[src/rtl/demux_9_5_tdm.sv]
// demux_9_5_tdm: registered 1-to-9 TDM demultiplexer for WIDTH-bit words, addressed or frame-counter channel selection.
// Optional macro DEMUX_SEL_ERR_EN adds a registered out-of-range select error pulse on err.
module demux_9_5_tdm #(
  parameter int WIDTH = 5
) (
  input  logic             clk,
  input  logic             rst_n,
  input  logic [WIDTH-1:0] din,
  input  logic [3:0]       sel,
  input  logic             din_valid,
  input  logic             frame_mode,
  input  logic             frame_sync,
  output logic [WIDTH-1:0] q0,
  output logic [WIDTH-1:0] q1,
  output logic [WIDTH-1:0] q2,
  output logic [WIDTH-1:0] q3,
  output logic [WIDTH-1:0] q4,
  output logic [WIDTH-1:0] q5,
  output logic [WIDTH-1:0] q6,
  output logic [WIDTH-1:0] q7,
  output logic [WIDTH-1:0] q8,
  output logic [8:0]       q_valid,
  output logic [3:0]       chan,
  output logic             frame_done,
  output logic             err
);
  typedef enum logic {ADDR, FRAME} mode_e;
  mode_e                 mode;
  logic [8:0][WIDTH-1:0] q_q, q_d;
  logic [8:0]            q_valid_q, q_valid_d;
  logic [3:0]            chan_q, chan_d, tgt;
  logic                  frame_done_q, frame_done_d, accept;
  always_comb begin
    mode = frame_mode ? FRAME : ADDR;
    tgt = (mode == FRAME) ? (frame_sync ? 4'd0 : chan_q) : sel;
    accept = din_valid && (tgt <= 4'd8);
    for (int k = 0; k < 9; k++) q_d[k] = (accept && tgt == 4'(k)) ? din : q_q[k];
    q_valid_d = accept ? (9'd1 << tgt) : 9'd0;
    chan_d = chan_q;
    frame_done_d = 1'b0;
    if (mode == FRAME) begin
      // frame_sync without a word still realigns the sweep to channel 0
      chan_d = accept ? ((tgt == 4'd8) ? 4'd0 : tgt + 4'd1) : (frame_sync ? 4'd0 : chan_q);
      frame_done_d = accept && (tgt == 4'd8);
    end
  end
  always_ff @(posedge clk or negedge rst_n) begin
    if (!rst_n) begin
      q_q <= '0;
      q_valid_q <= '0;
      chan_q <= '0;
      frame_done_q <= 1'b0;
    end else begin
      q_q <= q_d;
      q_valid_q <= q_valid_d;
      chan_q <= chan_d;
      frame_done_q <= frame_done_d;
    end
  end
`ifdef DEMUX_SEL_ERR_EN
  logic err_q, err_d;
  always_comb err_d = (mode == ADDR) && din_valid && (sel > 4'd8);
  always_ff @(posedge clk or negedge rst_n) begin
    if (!rst_n) err_q <= 1'b0;
    else err_q <= err_d;
  end
  assign err = err_q;
`else
  assign err = 1'b0;
`endif
  assign q0 = q_q[0];
  assign q1 = q_q[1];
  assign q2 = q_q[2];
  assign q3 = q_q[3];
  assign q4 = q_q[4];
  assign q5 = q_q[5];
  assign q6 = q_q[6];
  assign q7 = q_q[7];
  assign q8 = q_q[8];
  assign q_valid = q_valid_q;
  assign chan = chan_q;
  assign frame_done = frame_done_q;
endmodule

[config.mk]
export PLATFORM = ihp-sg13g2
export DESIGN_NAME = demux_9_5_tdm
export DESIGN_NICKNAME = d
export VERILOG_FILES = /design/src/rtl/demux_9_5_tdm.sv
export SDC_FILE = /design/constraint.sdc
export NUM_CORES = 1
export LEC_CHECK = 0
export ABC_CLOCK_PERIOD_IN_PS = 1050
export BUFFER_PORTS_ARGS = -buffer_cell sg13g2_buf_2
export CORE_MARGIN = 20
export CORE_UTILIZATION = 45
export CTS_CLUSTER_SIZE = 6
export DETAILED_ROUTE_END_ITERATION = 10
export PLACE_DENSITY = 0.83
export SLEW_MARGIN = 20
export SYNTH_ARGS = -nofsm -noshare
export SYNTH_HDL_FRONTEND = slang
export SYNTH_SLANG_ARGS = --single-unit
[constraint.sdc]
create_clock -name clk -period 1.05 [get_ports clk]
set_input_delay 0.0525 -clock clk [delete_from_list [all_inputs] [get_ports clk]]
set_output_delay 0.0525 -clock clk [all_outputs]
set_load 0.005 [all_outputs]
* Yosys cells after proc, flatten, opt, wreduce, memory -nomap -nowiden
Index checks and enable logic that the tools add are counted.
Word-level totals: logic and storage cells 41, input port bits 14, register bits 59
Operators by class: $lt $le $gt $ge 1, mux-type cells 7, add/sub/neg operators 1, shift operators 1, equality and inequality tests 8, reductions and logical operators 11
Operator list (count):
- == test 4 x 3 -> 1 bit, second input constant | 4
- two-way mux 4 bit | 4
- logical AND 1 bit | 10
- two-way mux 9 bit | 1
- left shift 1 x 4 -> 9 bit, first input constant | 1
- == test 4 x 2 -> 1 bit, second input constant | 2
- adder 4 x 1 -> 4 bit, second input constant | 1
- == test 4 x 1 -> 1 bit, second input constant | 1
- == test 4 bit, second input constant | 1
- less-or-equal comparator 4 bit, second input constant | 1
- zero test 4 bit | 1
- two-way mux 1 bit | 2

* Depth between registers and ports, before layout
Gate-level depths: netlist (run 1).
word-level depth 6, depth in mapped cells 7

* Least setup slack after synthesis (run 1)
OpenSTA, ideal clock, no wires.
kind register -> register, start point register chan_q[1], in the netlist chan[1], end point register chan_q[2], in the netlist chan[2], buffers on the path 0, library setup time 0.119 ns, data arrival time 0.904 ns, required time 0.931 ns, period minus slack after synthesis 1.023 ns, stages on the path, launching flop included 6, path slack 0.027 ns, path through dfrbpq_1 > or2_1 > a22oi_1 > a21oi_1 > or3_1 > nand3_1
On the way: cells in the longest elaborated chain, start to end 5
Ends and longest elaborated chain:
- start: declaration | RTL line 31 | logic [3:0] chan_q, chan_d, tgt;
- start signal: assignment | RTL line 56 | chan_q <= chan_d;
- two-way mux 4 bit (*)
- two-way mux 4 bit (*) | RTL line 35 | tgt = (mode == FRAME) ? (frame_sync ? 4'd0 : chan_q) : sel;
- adder 4 x 1 -> 4 bit, or another cell as far along | RTL line 43 | chan_d = accept ? ((tgt == 4'd8) ? 4'd0 : tgt + 4'd1) : (frame_sync ? 4'd0 : chan_q);
- two-way mux 4 bit or logical AND 1 bit (tied branches) | RTL line 43, 36
- two-way mux 4 bit (*) | RTL line 43
Every way passes the cells marked *; elsewhere a longest branch is shown, timed or not. A chain may end at the register's enable or synchronous reset.

* Worst setup path in the final report (run 1)
start point register chan_q[2], in the netlist chan[2], end point register q_q, in the netlist q6[0]
On the way: cells in the longest elaborated chain, start to end 5
Ends and longest elaborated chain:
- two-way mux 4 bit (*)
- two-way mux 4 bit (*) | RTL line 35
- less-or-equal comparator 4 bit | RTL line 36 | accept = din_valid && (tgt <= 4'd8);
- logical AND 1 bit | RTL line 36
- logical AND 1 bit (*) | RTL line 37 | for (int k = 0; k < 9; k++) q_d[k] = (accept && tgt == 4'(k)) ? din : q_q[k];
- end signal: assignment | RTL line 54 | q_q <= q_d;
- end: declaration | RTL line 29 | logic [8:0][WIDTH-1:0] q_q, q_d;
Marked as above.

==> results of run 1 <==
[cell families after synthesis]
group,after synthesis,synth area share
other,1,0.00164
buffers and inverters,18,0.0317
multiplexers,45,0.185
AND/OR/NAND/NOR,43,0.0954
flip-flops,59,0.655
AO/OA/AOI/OAI,14,0.0312
[synth_stat cells]
| master | instances |
|---|---|
| nand3b_1 | 2 |
| nor3_1 | 1 |
| or2_2 | 1 |
| inv_1 | 9 |
| nor2_2 | 4 |
| nand2_1 | 5 |
| nor2b_2 | 2 |
| nand2b_1 | 7 |
| or2_1 | 2 |
| buf_1 | 6 |
| buf_4 | 1 |
| nor2_1 | 3 |
| dfrbpq_1 | 59 |
| buf_2 | 1 |
| nand4_1 | 1 |
| tielo | 1 |
| o21ai_1 | 5 |
| nand3_1 | 2 |
| nor2b_1 | 3 |
| and3_1 | 2 |
| nand2_2 | 5 |
| and2_1 | 2 |
| buf_8 | 1 |
| a21o_1 | 1 |
| a22oi_1 | 4 |
| a21oi_1 | 4 |
| or3_1 | 1 |
| mux2_1 | 45 |
[sequential cells by signal, summed over array words and instances, names as in the netlist]
name and flops:
q7 5, chan 4, q2 5, q0 5, frame_done 1, q_valid 9
q5 5, q4 5, q3 5, q6 5, q8 5, q1 5
[worst max-delay path, stage by stage (launching register included)]
cell      delay (ns)
dfrbpq_1        0.18
nand3b_1        0.11
and2_2          0.14
nand2b_1        0.13
nor2_2          0.17
mux2_1          0.20
[layer usage]
metal   vias to the layer above  part of all wire
Metal1                      903                 -
Metal2                      736              0.53
Metal3                       19              0.46
Metal4                        0            0.0085
Metal5                        -                 0
[worst paths after layout]
path / endpoint / from / cells past startpoint
worst max register to register: q6[0] / chan[2] / 5
min in group asynchronous: q3[1] / rst_n / 2
max in group asynchronous: q1[3] / rst_n / 4
worst min-delay path: frame_done / frame_mode / 4
worst min register to register: q1[0] / q1[0] / 1
worst max-delay path: q6[0] / chan[2] / 5
[timing repair]
item | CTS | global route
setup endpoints to repair | 15 | 49
endpoints found under the hold margin | 16 | 0
setup buffers | 2 | 5
cloned | 0 | 0
hold buffers | 7 | 0
pin swaps | 3 | 7
resized for setup | 2 | 8
[where the power goes]
group          switching, mW  internal, mW
clock                  0.618          1.16
sequential             0.199          3.83
combinational          0.405         0.660
total                   1.22          5.65
[stage by stage]
stage | utilization | power, mW | TNS [ns] | cell area (um^2) | setup WS (ns)
after global routing | 0.627 | 7.16 | -0.382 | 5830 | -0.0448
final | 0.627 | 6.87 | 0 | 5830 | 0.00968
after global placement | 0.558 | 5.08 | 0 | 5190 | 0.0144
after CTS | 0.619 | 6.94 | 0 | 5760 | 0.00526
after detailed placement | 0.558 | 5.12 | -0.144 | 5190 | -0.0308
after floorplan | - | 4.45 | 0 | 4410 | 0.0274
[area by class of cell]
type                       instances  area [um^2]  share of cell area
sequential                        59         2900               0.497
multi-input combinational        102         1390               0.239
timing repair buffer             112         1070               0.183
clock buffer                      17          392              0.0673
inverter                           9         49.0             0.00841
clock inverter                     5         27.2             0.00467
tie                                1         7.26             0.00125
==> metrics.md, run 1 <==
| Metric | Value |
|---|---|
| Register area share after synthesis | `0.655` |
| Row Count | `25` |
| DRC viols | `0` |
| Fin nets | `316` |
| Synth area leaders | `dfrbpq_1 66%, mux2_1 19%, nand2b_1 1.4%` |
| Crit-path max FO | `6` |
| Post-DP HPWL | `6.83 mm` |
| Endpoint type of the worst setup path | `flop` |
| Slew @ Worst Pin | `0.247 ns` |
| Clock Path Buffers | `2` |
| Final Hold Fails | `0` |
| Grt total ovfl | `0` |
| Vias in the first global route | `1,852` |
| Metal4 global-route usage | `0` |
| Metal3 WL | `4.10 mm` |
| Crit path kind | `flop to flop` |
| Final period util | `0.991` |
| Vias/cell | `5.44` |
| Pleak | `266 nW` |
| Core Box Area | `9300 um^2` |
| Most common cell after layout, fill and taps aside | `buf_2` |
| Initial DRC Count | `77` |
| Placer Congestion | `0.505` |
| Die W | `139 um` |
| Total number of vias | `1,658` |
| Final min period | `1.04 ns` |
| Metal4 Wirelength | `75 um` |
| Syn_nets | `194` |
| Well Taps | `0` |
| Failing checks | `fanout limit` |
| Distinct cells, synth | `28` |
| Port Buf Inserts | `72` |
| I/O pin count | `74` |
| DIE AREA | `19,300 um^2` |
| Final Instance Count excl. Fillers | `305` |
| WL per Instance | `28.9 um` |
| Insertion delay to the later sink of the worst-skew pair | `0.33 ns` |
| Clock Tree Root | `buf_4` |
| RSZ-0062 raised after global routing | `true` |
| Worst hold path type | `input port to flop` |
| Max cap viols | `0` |
| Final setup viols | `0` |
| Share of cells above drive strength 1 | `0.384` |
| Tot GR Track Use | `0.0655` |
| CP Launch Type | `flop` |
| Outcome | `complete, but fails checks` |
| Starting Density | `0.475` |
| H-tree levels | `4` |
| Inserted Diodes | `0` |
| Fillers | `444` |
| Max Clk Rate | `961 MHz` |
| Min Hold Slack | `0.0142 ns` |
| Yosys warns | `1` |
| Worst EP arrival | `1.25 ns` |
| Final WL | `8.82 mm` |
| Cts bufs inserted | `17` |
| Pins Over Slew Limit | `0` |
| Gr busiest metal | `Metal2` |
| Initial antenna violation count | `0` |
| Cell taking the most area after synthesis | `dfrbpq_1` |
| Crit path required time | `1.26 ns` |
| Worst rel slew slack | `0.901` |
| Metal2 Use GR | `0.155` |
| Pwr/cell area | `1180 nW/um^2` |
| Commonest non-fill, non-tap cells in the layout | `77 x buf_2, 56 x dfrbpq_1, 45 x mux2_1` |
| Largest net degree at the start of global routing | `17` |
| CTS Sinks | `59` |
| GR Metal3 Demand/Resource | `0.112` |
| Synth top area share | `0.655` |
| CTS tree | `done` |
| Worst vdd ir | `6.50 mV` |
| Syn Inst Count | `180` |
| Antenna Nets Post-Route | `0` |
| Mean Syn Cell Area | `24.5 um^2` |
| CTS clk-pin slew, worst paths | `0.03 ns` |
| Die height | `139 um` |
| Layout area overhead | `32.0%` |
| Metal2 WL | `4.65 mm` |
| Placed cell count | `269` |
| Global-route wire length before repair | `13.3 mm` |
| Worst R2R Setup Slack | `0.01 ns` |
| DRT Pass-1 Iters | `4` |
| Cell area after synthesis | `4410 um^2` |
| Max-fanout violation count | `1` |
| Post-route clock skew | `0.00212 ns` |
| Yosys reg bits | `59` |
Note: power is estimated with default switching activity, not from simulation.
==> inputs of run 2 (changes only) <==
--- a/config.mk
+++ b/config.mk
@@ -5,13 +5,14 @@
 export SDC_FILE = /design/constraint.sdc
 export NUM_CORES = 1
 export LEC_CHECK = 0
-export ABC_CLOCK_PERIOD_IN_PS = 1050
+export ABC_CLOCK_PERIOD_IN_PS = 1220
 export BUFFER_PORTS_ARGS = -buffer_cell sg13g2_buf_2
 export CORE_MARGIN = 20
 export CORE_UTILIZATION = 45
 export CTS_CLUSTER_SIZE = 6
 export DETAILED_ROUTE_END_ITERATION = 10
-export PLACE_DENSITY = 0.83
+export PLACE_DENSITY = 0.8
+export RECOVER_POWER = 100
 export SLEW_MARGIN = 20
 export SYNTH_ARGS = -nofsm -noshare
 export SYNTH_HDL_FRONTEND = slang
==> constraint.sdc (replaced) <==
create_clock -name clk -period 1.22 [get_ports clk]
set_input_delay 0.061 -clock clk [delete_from_list [all_inputs] [get_ports clk]]
set_output_delay 0.061 -clock clk [all_outputs]
set_load 0.005 [all_outputs]
==> run 2 against run 1 <==
Compared with the run above:
- the flow still finishes with violations (fanout limit)
- critical path type is now input port to flop
- wire length shrank 5.4%
- count of clock-buffer cells in the layout is the same
- critical endpoint is now q2[0]
- combinational power is 28% lower
- first-iteration DRC count down 32%
- clock skew up 0.0026 ns
==> metrics.md, run 2 (synthesized netlist as in run 1, its figures left out) <==
| Metric | Value |
|---|---|
| Outcome | `complete, but fails checks` |
| Failing checks | `fanout limit` |
| Final min period | `1.17 ns` |
| Max cap viols | `0 (unchanged)` |
| Comb pwr share | `0.132 (-0.023)` |
| Slew @ Worst Pin | `0.227 ns (-0.0199 ns)` |
| Final Cell Area | `5610 um^2 (-3.7%)` |
| WL per Instance | `28.4 um (-1.9%)` |
| Initial antenna violation count | `0 (unchanged)` |
| Worst hold path depth | `5 (+1)` |
| CP Launch Type | `input port` |
| Core Box Area | `9300 um^2 (unchanged)` |
| Die W | `139 um (unchanged)` |
| Multi-input gate area | `1380 um^2 (-0.52%)` |
| Share of cells above drive strength 1 | `0.153 (-0.231)` |
| Port Buf Inserts | `72 (unchanged)` |
| Global-route wire length before repair | `12.4 mm (-6.6%)` |
| Inserted Diodes | `0 (unchanged)` |
| Crit path max-delay family | `simple AND/OR/NAND/NOR gates` |
| Crit path required time | `1.43 ns (+0.17 ns)` |
| Final period util | `0.958` |
| DIE AREA | `19,300 um^2 (unchanged)` |
| DRC viols | `0 (unchanged)` |
| CTS Sinks | `59 (unchanged)` |
| Max Clk Rate | `855 MHz` |
| Switch share | `0.177 (-0.00110)` |
| Most common cell after layout, fill and taps aside | `buf_1` |
| Row Count | `25 (unchanged)` |
| Final setup viols | `0 (unchanged)` |
| Pwr Total | `5.76 mW (-16%)` |
| Post-DP HPWL | `6.41 mm (-6.2%)` |
| Clock power frac | `0.265 (+0.006)` |
| Crit path kind | `input port to flop` |
| DRT Pass-1 Iters | `4 (unchanged)` |
| RSZ-0062 raised after global routing | `false` |
| Crit-path max cell delay | `0.36 ns (+0.16 ns)` |
| CTS clk-pin slew, worst paths | `0.03 ns (about the same)` |
| Total number of vias | `1,611 (-2.8%)` |
| WP buf/inv | `2 (+2)` |
| CP Cell Sequence | `dlygate4sd3_1, buf_2, nand3b_1, and3_1, nand2_1, nor2_2, mux2_1` |
| Placer Congestion | `0.522 (+3.4%)` |
| H-tree levels | `4 (unchanged)` |
| Vias/cell | `5.48 (+0.80%)` |
| Vias in the first global route | `1,764 (-4.8%)` |
| I/O pin count | `74 (unchanged)` |
| Area after DPL | `5110 um^2 (-1.5%)` |
| Post-route clock skew | `0.00472 ns (+0.00259 ns)` |
| Largest net degree at the start of global routing | `17 (unchanged)` |
| Tot GR Track Use | `0.0610 (-0.00457)` |
| Clock Tree Root | `buf_4` |
| Clock Path Buffers | `2 (unchanged)` |
| Pwr/cell area | `1030 nW/um^2 (-13%)` |
| Switching pwr | `1.02 mW (-17%)` |
| Cts bufs inserted | `17 (unchanged)` |
| Worst EP arrival | `1.38 ns (+0.13 ns)` |
| Max-fanout violation count | `1 (unchanged)` |
| Seq pwr share | `0.603 (+0.017)` |
| Die height | `139 um (unchanged)` |
| CP max stage cell | `dlygate4sd3_1` |
| Initial DRC Count | `52 (-32%)` |
| Fin nets | `305 (-3.5%)` |
| Reg2Reg Depth | `5 (unchanged)` |
| Antenna Nets Post-Route | `0 (unchanged)` |
| Pleak | `261 nW (-1.6%)` |
| Layout area overhead | `27.2%` |
| Critical path depth in cells | `7 (+2)` |
| Register area | `2890 um^2 (-0.19%)` |
| Well Taps | `0 (unchanged)` |
| Final Hold Fails | `0 (unchanged)` |
| Endpoint type of the worst setup path | `flop` |
| Pint | `4.74 mW (-16%)` |
| Worst vdd ir | `9.18 mV (+41%)` |
| Grt total ovfl | `0 (unchanged)` |
| Final WL | `8.34 mm (-5.4%)` |
| CTS tree | `done` |
| Fillers | `510 (+15%)` |
| Starting Density | `0.475 (unchanged)` |
| Crit-path max FO | `8 (+2)` |
| Pins Over Slew Limit | `0 (unchanged)` |
| Setup TNS | `0 ns (unchanged)` |
| Worst hold path type | `input port to flop` |
| Commonest non-fill, non-tap cells in the layout | `77 x buf_1, 59 x dfrbpq_1, 45 x mux2_1` |
| Insertion delay to the later sink of the worst-skew pair | `0.33 ns (about the same)` |
| Largest register FFs | `9 (unchanged)` |
| Worst rel slew slack | `0.909 (+0.00794)` |
==> run 2: area by class of cell <==
type | count | area share
clock buffers | 17 | 0.0698
repair buffers | 101 | 0.154
inverters | 9 | 0.00873
flip-flops and latches | 59 | 0.515
clock inverters | 5 | 0.00485
multi-input cells | 102 | 0.246
tie cells | 1 | 0.00129
==> run 2: what timing repair did <==
item                                    4_1_cts  5_1_grt
setup buffers                                 0        1
endpoints found under the setup margin        0        9
gates resized for setup                       0        2
hold buffers                                 10        0
hold endpoints to repair                     12        0
==> run 2: per-layer routing <==
metal	wire, um	track usage	part of all wire
Metal3	3950	0.106	0.47
Metal4	44	0	0.0053
Metal2	4350	0.142	0.52
Metal5	0	0	0
==> run 2: worst reg2reg max path: stages (launching register included) <==
cell      delay (ns)
dfrbpq_1        0.19
nand3b_1        0.08
and3_1          0.25
nand2_1         0.14
nor2_2          0.18
mux2_1          0.20
==> run 2: path summary, 6_finish.rpt <==
path                                 start          to  slack [ns]
worst max-delay path            frame_mode       q2[0]        0.05
worst min-delay path                sel[2]  frame_done        0.08
worst max register to register     chan[3]       q2[0]        0.07
worst min register to register       q7[2]       q7[2]        0.32
max in group asynchronous            rst_n       q4[0]        0.35
min in group asynchronous            rst_n       q6[0]        0.36
==> run 2: power groups by stage <==
stage	combinational, mW	sequential, mW	clock (mW)
after floorplan	0.355	3.47	0
after global placement	0.858	3.50	0
after detailed placement	0.872	3.51	0
after CTS	0.893	3.49	1.55
after global routing	0.853	3.52	1.64
final	0.761	3.47	1.53
==> run 2: per-stage QoR <==
stage / std cells / hold WS, ns / utilization / worst slack (ns)
global route: 294 / 0.0688 / 0.604 / 0.00266
global placement: 261 / 0.260 / 0.549 / 0.0897
CTS: 293 / 0.0566 / 0.612 / 0.0543
floorplan: 180 / 0.158 / - / 0.197
detailed placement: 261 / 0.263 / 0.549 / 0.0636
finish: 294 / 0.0822 / 0.604 / 0.0508
